## src/rtl/fetch_burst_master.sv

```systemverilog
// fetch_burst_master: instruction-fetch burst initiator with an in-order instruction FIFO.
//   Issues BURST_ACC-sized read bursts from the fetch PC whenever the FIFO can hold
//   the whole burst. Buffered words are presented to decode with their PC via a
//   valid/ready handshake. A redirect aborts any burst, flushes the FIFO and reloads the PC.
// Ports:
//   clk, rst_n (async, active low)
//   redirect, redirect_pc          : branch redirect (low two PC bits forced to 0)
//   mem_addr, mem_en, mem_wren,
//   mem_acc_size, mem_d_out,
//   mem_busy                       : main-memory burst read interface
//   inst_valid, inst_ready,
//   inst_data, inst_pc             : FIFO head to decode
//   fifo_count                     : FIFO occupancy, 0..FIFO_DEPTH
// Optional build macro FETCH_PERF_CNT_EN adds perf_bursts, perf_stall, busy_err.
module fetch_burst_master #(
  parameter int unsigned             ADDRESS_SIZE  = 32,
  parameter int unsigned             DATA_SIZE     = 32,
  parameter int unsigned             FIFO_DEPTH    = 16,
  parameter logic [1:0]              BURST_ACC     = 2'b01,
  parameter logic [ADDRESS_SIZE-1:0] START_ADDRESS = 32'h8002_0000
) (
  input  logic                          clk,
  input  logic                          rst_n,
  input  logic                          redirect,
  input  logic [ADDRESS_SIZE-1:0]       redirect_pc,
  output logic [ADDRESS_SIZE-1:0]       mem_addr,
  output logic                          mem_en,
  output logic                          mem_wren,
  output logic [1:0]                    mem_acc_size,
  input  logic [DATA_SIZE-1:0]          mem_d_out,
  input  logic                          mem_busy,
  output logic                          inst_valid,
  input  logic                          inst_ready,
  output logic [DATA_SIZE-1:0]          inst_data,
  output logic [ADDRESS_SIZE-1:0]       inst_pc,
  output logic [$clog2(FIFO_DEPTH):0]   fifo_count
`ifdef FETCH_PERF_CNT_EN
  ,
  output logic [31:0]                   perf_bursts,
  output logic [31:0]                   perf_stall,
  output logic                          busy_err
`endif
);

  localparam int unsigned BURST_LEN = (BURST_ACC == 2'b00) ? 1 :
                                      (BURST_ACC == 2'b01) ? 4 :
                                      (BURST_ACC == 2'b10) ? 8 : 16;
  localparam int unsigned PTR_W = $clog2(FIFO_DEPTH);
  localparam int unsigned CNT_W = PTR_W + 1;
  localparam logic [CNT_W-1:0]        SPACE_LIMIT = CNT_W'(FIFO_DEPTH - BURST_LEN);
  localparam logic [3:0]              LAST_CAP    = 4'(BURST_LEN - 1);
  localparam logic [ADDRESS_SIZE-1:0] BURST_BYTES = ADDRESS_SIZE'(4 * BURST_LEN);

  typedef enum logic [1:0] {
    ST_IDLE  = 2'd0,
    ST_BURST = 2'd1,
    ST_GAP   = 2'd2
  } state_t;

  state_t                    state_q, state_d;
  logic [ADDRESS_SIZE-1:0]   fetch_pc_q, fetch_pc_d;
  logic [ADDRESS_SIZE-1:0]   mem_addr_q, mem_addr_d;
  logic                      mem_en_q, mem_en_d;
  logic [3:0]                cap_cnt_q, cap_cnt_d;
  logic [PTR_W-1:0]          wr_ptr_q, wr_ptr_d;
  logic [PTR_W-1:0]          rd_ptr_q, rd_ptr_d;
  logic [CNT_W-1:0]          count_q, count_d;
  logic [DATA_SIZE-1:0]      data_q [FIFO_DEPTH];
  logic [DATA_SIZE-1:0]      data_d [FIFO_DEPTH];
  logic [ADDRESS_SIZE-1:0]   pc_q   [FIFO_DEPTH];
  logic [ADDRESS_SIZE-1:0]   pc_d   [FIFO_DEPTH];

  logic push, pop, launch, space_ok;
  logic [1:0] unused_pc_lsb;

  assign unused_pc_lsb = redirect_pc[1:0];
  assign space_ok      = (count_q <= SPACE_LIMIT);

  assign mem_addr     = mem_addr_q;
  assign mem_en       = mem_en_q;
  assign mem_wren     = 1'b0;
  assign mem_acc_size = BURST_ACC;
  assign inst_valid   = (count_q != '0);
  assign inst_data    = data_q[rd_ptr_q];
  assign inst_pc      = pc_q[rd_ptr_q];
  assign fifo_count   = count_q;

  always_comb begin
    state_d    = state_q;
    fetch_pc_d = fetch_pc_q;
    mem_addr_d = mem_addr_q;
    mem_en_d   = mem_en_q;
    cap_cnt_d  = cap_cnt_q;
    wr_ptr_d   = wr_ptr_q;
    rd_ptr_d   = rd_ptr_q;
    count_d    = count_q;
    data_d     = data_q;
    pc_d       = pc_q;
    push       = 1'b0;
    launch     = 1'b0;
    pop        = inst_valid && inst_ready && !redirect;

    case (state_q)
      ST_IDLE: begin
        if (!redirect && space_ok) begin
          launch     = 1'b1;
          mem_addr_d = fetch_pc_q;
          mem_en_d   = 1'b1;
          cap_cnt_d  = '0;
          state_d    = ST_BURST;
        end
      end
      ST_BURST: begin
        // Every BURST edge captures the word presented after the previous edge.
        push      = 1'b1;
        cap_cnt_d = cap_cnt_q + 4'd1;
        if (cap_cnt_q == LAST_CAP) begin
          fetch_pc_d = fetch_pc_q + BURST_BYTES;
          mem_en_d   = 1'b0;
          state_d    = ST_GAP;
        end
      end
      ST_GAP:  state_d = ST_IDLE;
      default: state_d = ST_IDLE;
    endcase

    if (push) begin
      data_d[wr_ptr_q] = mem_d_out;
      pc_d[wr_ptr_q]   = mem_addr_q + ADDRESS_SIZE'({cap_cnt_q, 2'b00});
      wr_ptr_d         = wr_ptr_q + PTR_W'(1);
    end
    if (pop) begin
      rd_ptr_d = rd_ptr_q + PTR_W'(1);
    end
    if (push && !pop) begin
      count_d = count_q + CNT_W'(1);
    end else if (!push && pop) begin
      count_d = count_q - CNT_W'(1);
    end

    // Redirect overrides everything above; any data written this edge is orphaned.
    if (redirect) begin
      fetch_pc_d = {redirect_pc[ADDRESS_SIZE-1:2], 2'b00};
      mem_en_d   = 1'b0;
      state_d    = ST_GAP;
      wr_ptr_d   = '0;
      rd_ptr_d   = '0;
      count_d    = '0;
    end
  end

  always_ff @(posedge clk or negedge rst_n) begin
    if (!rst_n) begin
      state_q    <= ST_IDLE;
      fetch_pc_q <= START_ADDRESS;
      mem_addr_q <= START_ADDRESS;
      mem_en_q   <= 1'b0;
      cap_cnt_q  <= '0;
      wr_ptr_q   <= '0;
      rd_ptr_q   <= '0;
      count_q    <= '0;
      for (int unsigned i = 0; i < FIFO_DEPTH; i++) begin
        data_q[i] <= '0;
        pc_q[i]   <= '0;
      end
    end else begin
      state_q    <= state_d;
      fetch_pc_q <= fetch_pc_d;
      mem_addr_q <= mem_addr_d;
      mem_en_q   <= mem_en_d;
      cap_cnt_q  <= cap_cnt_d;
      wr_ptr_q   <= wr_ptr_d;
      rd_ptr_q   <= rd_ptr_d;
      count_q    <= count_d;
      data_q     <= data_d;
      pc_q       <= pc_d;
    end
  end

`ifdef FETCH_PERF_CNT_EN
  logic [31:0] perf_bursts_q, perf_bursts_d;
  logic [31:0] perf_stall_q, perf_stall_d;
  logic        busy_err_q, busy_err_d;

  always_comb begin
    perf_bursts_d = perf_bursts_q;
    perf_stall_d  = perf_stall_q;
    busy_err_d    = busy_err_q;
    if (launch) begin
      perf_bursts_d = perf_bursts_q + 32'd1;
    end
    if (state_q == ST_IDLE && !mem_en_q && !space_ok) begin
      perf_stall_d = perf_stall_q + 32'd1;
    end
    if (state_q == ST_BURST && !mem_busy && cap_cnt_q < LAST_CAP) begin
      busy_err_d = 1'b1;
    end
  end

  always_ff @(posedge clk or negedge rst_n) begin
    if (!rst_n) begin
      perf_bursts_q <= '0;
      perf_stall_q  <= '0;
      busy_err_q    <= 1'b0;
    end else begin
      perf_bursts_q <= perf_bursts_d;
      perf_stall_q  <= perf_stall_d;
      busy_err_q    <= busy_err_d;
    end
  end

  assign perf_bursts = perf_bursts_q;
  assign perf_stall  = perf_stall_q;
  assign busy_err    = busy_err_q;
`else
  logic unused_mem_busy;
  assign unused_mem_busy = mem_busy;
`endif

endmodule

```

## config.mk

```make
export PLATFORM = ihp-sg13g2
export DESIGN_NAME = fetch_burst_master
export DESIGN_NICKNAME = d
export VERILOG_FILES = /design/src/rtl/fetch_burst_master.sv
export SDC_FILE = /design/constraint.sdc
export NUM_CORES = 2
export LEC_CHECK = 0
export BUFFER_PORTS_ARGS = -buffer_cell sg13g2_buf_2
export CAP_MARGIN = 20
export CORE_MARGIN = 30
export CORE_UTILIZATION = 55
export CTS_CLUSTER_SIZE = 5
export DETAILED_ROUTE_END_ITERATION = 6
export HOLD_SLACK_MARGIN = 0.06
export PLACE_DENSITY_LB_ADDON = 0.25
export SETUP_SLACK_MARGIN = 0.3
export SKIP_CTS_REPAIR_TIMING = 1
export SLEW_MARGIN = 20
export SYNTH_ARGS = -nofsm -noshare
export SYNTH_HDL_FRONTEND = slang
export SYNTH_SLANG_ARGS = --single-unit
```

## constraint.sdc

```tcl
create_clock -name clk -period 1.8 [get_ports clk]
set_clock_uncertainty 0.1 [all_clocks]
set_input_delay 0.09 -clock clk [delete_from_list [all_inputs] [get_ports clk]]
set_output_delay 0.09 -clock clk [all_outputs]
set_load 0.01 [all_outputs]
```

# Yosys cells after proc, flatten, opt, wreduce, memory -nomap -nowiden
# Index checks and enable logic that the tools add are counted.
dict set report word_totals {
  word_cells 112
  register_bits 1108
  output_inout_bits 106
  in_bits 69
}
dict set report classes {
  n_mux 31
  order_cmp 4
  eq_ne 5
  addsub 7
  n_reduce_logical 23
  bitwise 2
}
# cell count
set op_table {}
lappend op_table {{512-bit bitwise mux} 2}
lappend op_table {{32-bit binary-select mux with 4-bit select} 2}
lappend op_table {{32-bit 2-to-1 mux} 8}
lappend op_table {{32-bit demux with 4-bit select} 1}
lappend op_table {{32-bit by 5-bit adder with 32-bit output (second input constant)} 1}
lappend op_table {{32-bit by 6-bit adder with 32-bit output} 1}
lappend op_table {{4-bit 2-to-1 mux} 5}
lappend op_table {{5-bit 2-to-1 mux} 3}
lappend op_table {{4-bit by 1-bit adder with 4-bit output (second input constant)} 3}
lappend op_table {{5-bit >= comparator (second input constant)} 2}
lappend op_table {{4-bit NOT with 5-bit output} 2}
lappend op_table {{2-bit nonzero test} 5}
lappend op_table {{4-bit case mux with 2 select lines} 1}
lappend op_table {{2-bit AND reduction} 4}
lappend op_table {{1-bit logical AND} 6}
lappend op_table {{2-bit 2-to-1 mux} 3}
lappend op_table {{3-bit != test (second input constant)} 2}
lappend op_table {{3-bit nonzero test} 2}
lappend op_table {{5-bit by 1-bit adder with 5-bit output (second input constant)} 1}
lappend op_table {{5-bit by 4-bit less-or-equal comparator with 1-bit output (second input constant)} 1}
lappend op_table {{5-bit by 1-bit < comparator with 1-bit output (second input constant)} 1}
lappend op_table {{5-bit nonzero test} 1}
lappend op_table {{5-bit by 1-bit subtractor with 5-bit output (second input constant)} 1}
lappend op_table {{4-bit by 2-bit == test with 1-bit output (second input constant)} 1}
lappend op_table {{other kinds (8)} 13}

# Longest topological paths before layout
dict set report logic_depth {
  depth_word 7
  mapped_depth 11
  ltp_nobuf 6
}

# Least setup slack after synthesis
# Ideal clock, no wire load.
dict set report synth_path {
  kind {reg2reg}
  from {reg mem_addr_q[8] (netlist: mem_addr[8])}
  to {reg pc_q[255] in the netlist's numbering}
  arrival_ps 1338
  path_stages_with_launch 12
  path_buffers 5
  required_ps 1574
  period_less_slack_ps 1564
  setup_ps 126
  slack_ps 236
  path_cell_list {dfrbpq_1 > buf_4 > and4_1 > buf_2 > nand2_1 > or3_1 > buf_4 > nor4_2 > xnor2_1 > buf_8 > buf_8 > o21ai_1}
}
dict set report synth_via {
  elab_chain_len 2
}
# element line_no
set synth_lines {}
lappend synth_lines {{from (decl)} 62} ;# logic [ADDRESS_SIZE-1:0] mem_addr_q, mem_addr_d;
lappend synth_lines {{from (signal assigned)} 169} ;# mem_addr_q <= mem_addr_d;
lappend synth_lines {{32-bit by 6-bit adder with 32-bit output} 129} ;# pc_d[wr_ptr_q] = mem_addr_q + ADDRESS_SIZE'({cap_cnt_q, 2'b00});
lappend synth_lines {{512-bit bitwise mux} 129}
lappend synth_lines {{to (signal assigned)} 176} ;# pc_q <= pc_d;
lappend synth_lines {{to (decl)} 70} ;# logic [ADDRESS_SIZE-1:0] pc_q [FIFO_DEPTH];
# No other way between the ends.
# A chain may end at the register's enable or synchronous reset.

# Worst setup path in the final report
dict set report layout_path {
  from {reg rd_ptr_q[2]}
  to {out inst_pc[17]}
}
dict set report layout_via {
  elab_chain_len 4
}
# element line_no
set layout_lines {}
lappend layout_lines {{from (decl)} 66} ;# logic [PTR_W-1:0] rd_ptr_q, rd_ptr_d;
lappend layout_lines {{from (signal assigned)} 173} ;# rd_ptr_q <= rd_ptr_d;
lappend layout_lines {{4-bit NOT with 5-bit output (implied by the code)} 85} ;# assign inst_pc = pc_q[rd_ptr_q];
lappend layout_lines {{32-bit binary-select mux with 4-bit select} 85}
lappend layout_lines {{32-bit 2-to-1 mux (implied by the code) (2 in a row)} 85}
lappend layout_lines {{to (decl)} 35} ;# output logic [ADDRESS_SIZE-1:0] inst_pc,
# No other way between the ends. The select of a mux whose other input is x is not followed.

==> flow_summary_export.csv <==
group,metric,value,unit
synthesis,postSynthRegisterBits,1072,
synthesis,synth_top_cell_by_area,"dfrbpq_1",
synthesis,ys_dominant_reg_cell,"dfrbpq_1",
critical_path,critPathKind,"register to output port",
pwr,p_leak,4310,nW
timing,fin_crit_sh,105,%
synthesis,synthMostInstantiatedCell,"dfrbpq_1",
finish,nets,4937,
critical_path,cp.buffers_inverters,4,
synthesis,fraction_of_the_mapped_netlist_area_in_compound_gates,6.14,%
pwr,worst_ir_drop_vdd,14.2,mV
synthesis,synth_comb_area_leader,"multiplexers",
synthesis,synth_cells,3862,
critical_path,crit_path_cell_trace,"buf_16, buf_1, mux2_1, a22oi_1, nand2_2, a21oi_1, o21ai_1, buf_2, buf_8",
clock_tree,htreeDepth,5,
grt,grt_start_max_net_pins,17,
synthesis,synth.yosys.seq_area_share,57.7,%
clock_tree,tritoncts,"done",
floorplan,io_pins,175,
finish,multi_input_comb_area,0.0338,mm^2
timing,hold_viol,0,
place,place_congestion,0.503,
timing,finalSetupViolCount,15,
timing,number_of_max_fanout_violations_in_the_final_report,1,
timing,worstMarginPinSlew,486,ps
pwr,p_total,0.0764,W
floorplan,num_rows,107,
critical_path,critical_path.top_delay_family,"buffers and inverters",
synthesis,synth.cell_area,0.0909,mm^2
synthesis,yosys.cell_types.count,35,
drt,drt.antenna.violating_nets,0,
synthesis,synth_top_cells_by_count,"dfrbpq_1 (1072), mux2_1 (597), nand2_1 (572)",
finish,post_route_cells_drive_above_1_share,20.0,%
timing,grt_setup_unrepaired,"true",
critical_path,slowest_stage_cell_cp,"dfrbpq_2",
run,drv.max_cap_violation_count,0,
floorplan,chipWidth,467,um
timing,fin_setup_tns,-388,ps
synthesis,synth-simple-area-share,6.83,%
clock_tree,root_buffer,"buf_16",
critical_path,critical_path.max_stage_delay,230,ps
critical_path,worst_ep_required_time,1610,ps
clock_tree,numCtsBuffers,264,
critical_path,crit_path_max_fanout,7,
timing,period_needed,1890,ps
synthesis,post_synth_xor_area_fraction,1.17,%
timing,timing.slew.headroom,80.6,%
place,hpwlAfterDp,128000,um
grt,first_pass_grt_wire_length,262000,um
finish,finalCoreUtilization,69.6,%
floorplan,initial_core_utilization,55.4,%
timing,achievable-frequency,530,MHz
synthesis,synth.top_cells.by_area,"dfrbpq_1 (58%), mux2_1 (12%), mux4_1 (11%), o21ai_1 (5.4%), nand2_1 (4.6%)",
pwr,power.density_cell_area,669,mW/mm^2
timing,timing.final.ws_setup,-86.0,ps
clock_tree,tritoncts_num_sinks,1072,
hold_path,hold_class,"input port to register",
finish,seq_area,0.0525,mm^2
critical_path,setup.reg_to_reg.worst_slack,90,ps
clock_tree,source_to_sink_clock_delay_at_the_later_pin_of_the_worst_skew_pair,420,ps
floorplan,core_area,0.164,mm^2
drt,dr.pass1.iters,5,
drt,wirelength,184000,um
place,place_inst,4398,
clock_tree,clkTransAtPathRegs,20,ps
finish,syn2layout_area_growth,25.7,%
grt,grt_antenna_before_repair,0,
grt,globalRouteTotalUtil,10.2,%
run_status,status,"finished, violations left",
grt,first_global_vias,34700,
clock_tree,cts_buffer_depth,4,
synthesis,share_of_yosys_cell_area_claimed_by_the_top_area_cell_type,57.7,%
place,preCtsSetupSlack,-23.2,ps
synthesis,ys_warn_count,1,
run_status,failed_checks,"max-fanout violations, negative setup slack",
floorplan,tap-cell-count,0,
drt,drc,0,
floorplan,die_height,467,um
place,portBuffers,164,
grt,global_route_total_overflow,0,
synthesis,synth.mux.area_fraction,22.9,%
finish,instances_no_fill,4882,
critical_path,cp-end-kind,"output port",
finish,fill_cells,6298,
critical_path,setup.worst_path.start_class,"register",
synthesis,syn-mean-instance-area,23.5,um^2
drt,wl_per_cell,37.6,um
floorplan,die_ar,0.218,mm^2
critical_path,timing.critical_path.arrival,1700,ps
drt,avgViaCountPerCell,6.90,
finish,antennaDiodeCount,0,
timing,drv_slew,0,
drt,detailed_route_via_count,33700,
drt,detailedRoute.firstIterationViolations,1687,
path summary, 6_finish.rpt:
path | from | endpoint | cells after the start
worst max-delay path | rd_ptr_q[2]$_DFFE_PN0P_ | inst_pc[17] | 9
worst max register to register | mem_addr[11]$_DFFE_PN0P_ | pc_q[152]$_DFFE_PN0P_ | 10
worst min-delay path | redirect_pc[27] | fetch_pc_q[27]$_DFFE_PN0P_ | 4
max in group asynchronous | rst_n | pc_q[297]$_DFFE_PN0P_ | 6
worst min register to register | pc_q[92]$_DFFE_PN0P_ | pc_q[92]$_DFFE_PN0P_ | 2
min in group asynchronous | rst_n | data_q[258]$_DFFE_PN0P_ | 3
worst min-delay path: stages:
cell,delay [ps]
dlygate4sd3_1,360
buf_2,80
nand2_1,40
o21ai_1,40
sequential cells by signal (all words and copies together), names as in the netlist:
register / cells
cap_cnt_q: 4
data_q: 512
fetch_pc_q: 30
fifo_count: 5
mem_addr: 30
mem_en: 1
pc_q: 480
rd_ptr_q: 4
state_q: 2
wr_ptr_q: 4
power breakdown:
group / internal [W] / switching (W)
registers: 0.0342 / 0.000668
logic: 0.00629 / 0.00449
clock network: 0.0220 / 0.00873
total: 0.0625 / 0.0139
per-stage QoR:
| step | hold WS, ps | area (um^2) |
|---|---|---|
| CTS | -349 | 108000 |
| detailed placement | 157 | 95700 |
| finish | 115 | 114000 |
| global route | 60.5 | 114000 |
| floorplan | 87.0 | 91300 |
| global placement | 155 | 95700 |
layout by cell type (no fill, tap or decap), drive strengths merged:
cell | synthesis | routed
buf | 476 | 1409
a22oi | 16 | 16
or2 | 6 | 6
nor2b | 7 | 7
and4 | 2 | 2
a221oi | 15 | 15
xnor2 | 62 | 62
nor4 | 30 | 30
tielo | 1 | 6
or3 | 2 | 2
nor3 | 24 | 24
o21ai | 546 | 546
xor2 | 11 | 11
tiehi | 1 | 1
nand3b | 1 | 1
nor2 | 39 | 39
or4 | 2 | 2
nand2b | 20 | 20
dfrbpq | 1072 | 1072
nand3 | 24 | 24
nand4 | 11 | 11
dlygate4sd3 | 0 | 82
and3 | 3 | 3
a21oi | 26 | 26
and2 | 6 | 6
inv | 25 | 25
mux4 | 262 | 262
nand2 | 575 | 575
mux2 | 597 | 597
layer usage:
layer / part of all wire [%] / wire length [um] / vias to the layer above / GRT usage, %
Metal3: 44 / 81100 / 604 / 16.9
Metal5: 0.033 / 60 / - / 0
Metal4: 2.1 / 3780 / 8 / 0.0478
Metal2: 54 / 98600 / 16200 / 24.6
Metal1: - / - / 16900 / -
layout make-up:
class	instances	share of cell area [%]
sequential	1072	46.0
multi-input combinational	2287	29.6
timing repair buffer	1211	13.4
clock buffer	280	10.9
tie	7	0.0444
inverter	25	0.129
logic make-up after synthesis:
family          Yosys count
xor+xnor                 73
buf+inv                 501
mux                     859
other cells               2
compound gates          603
flops                  1072
simple gates            752
No activity file was read; power rests on OpenSTA's default activity.
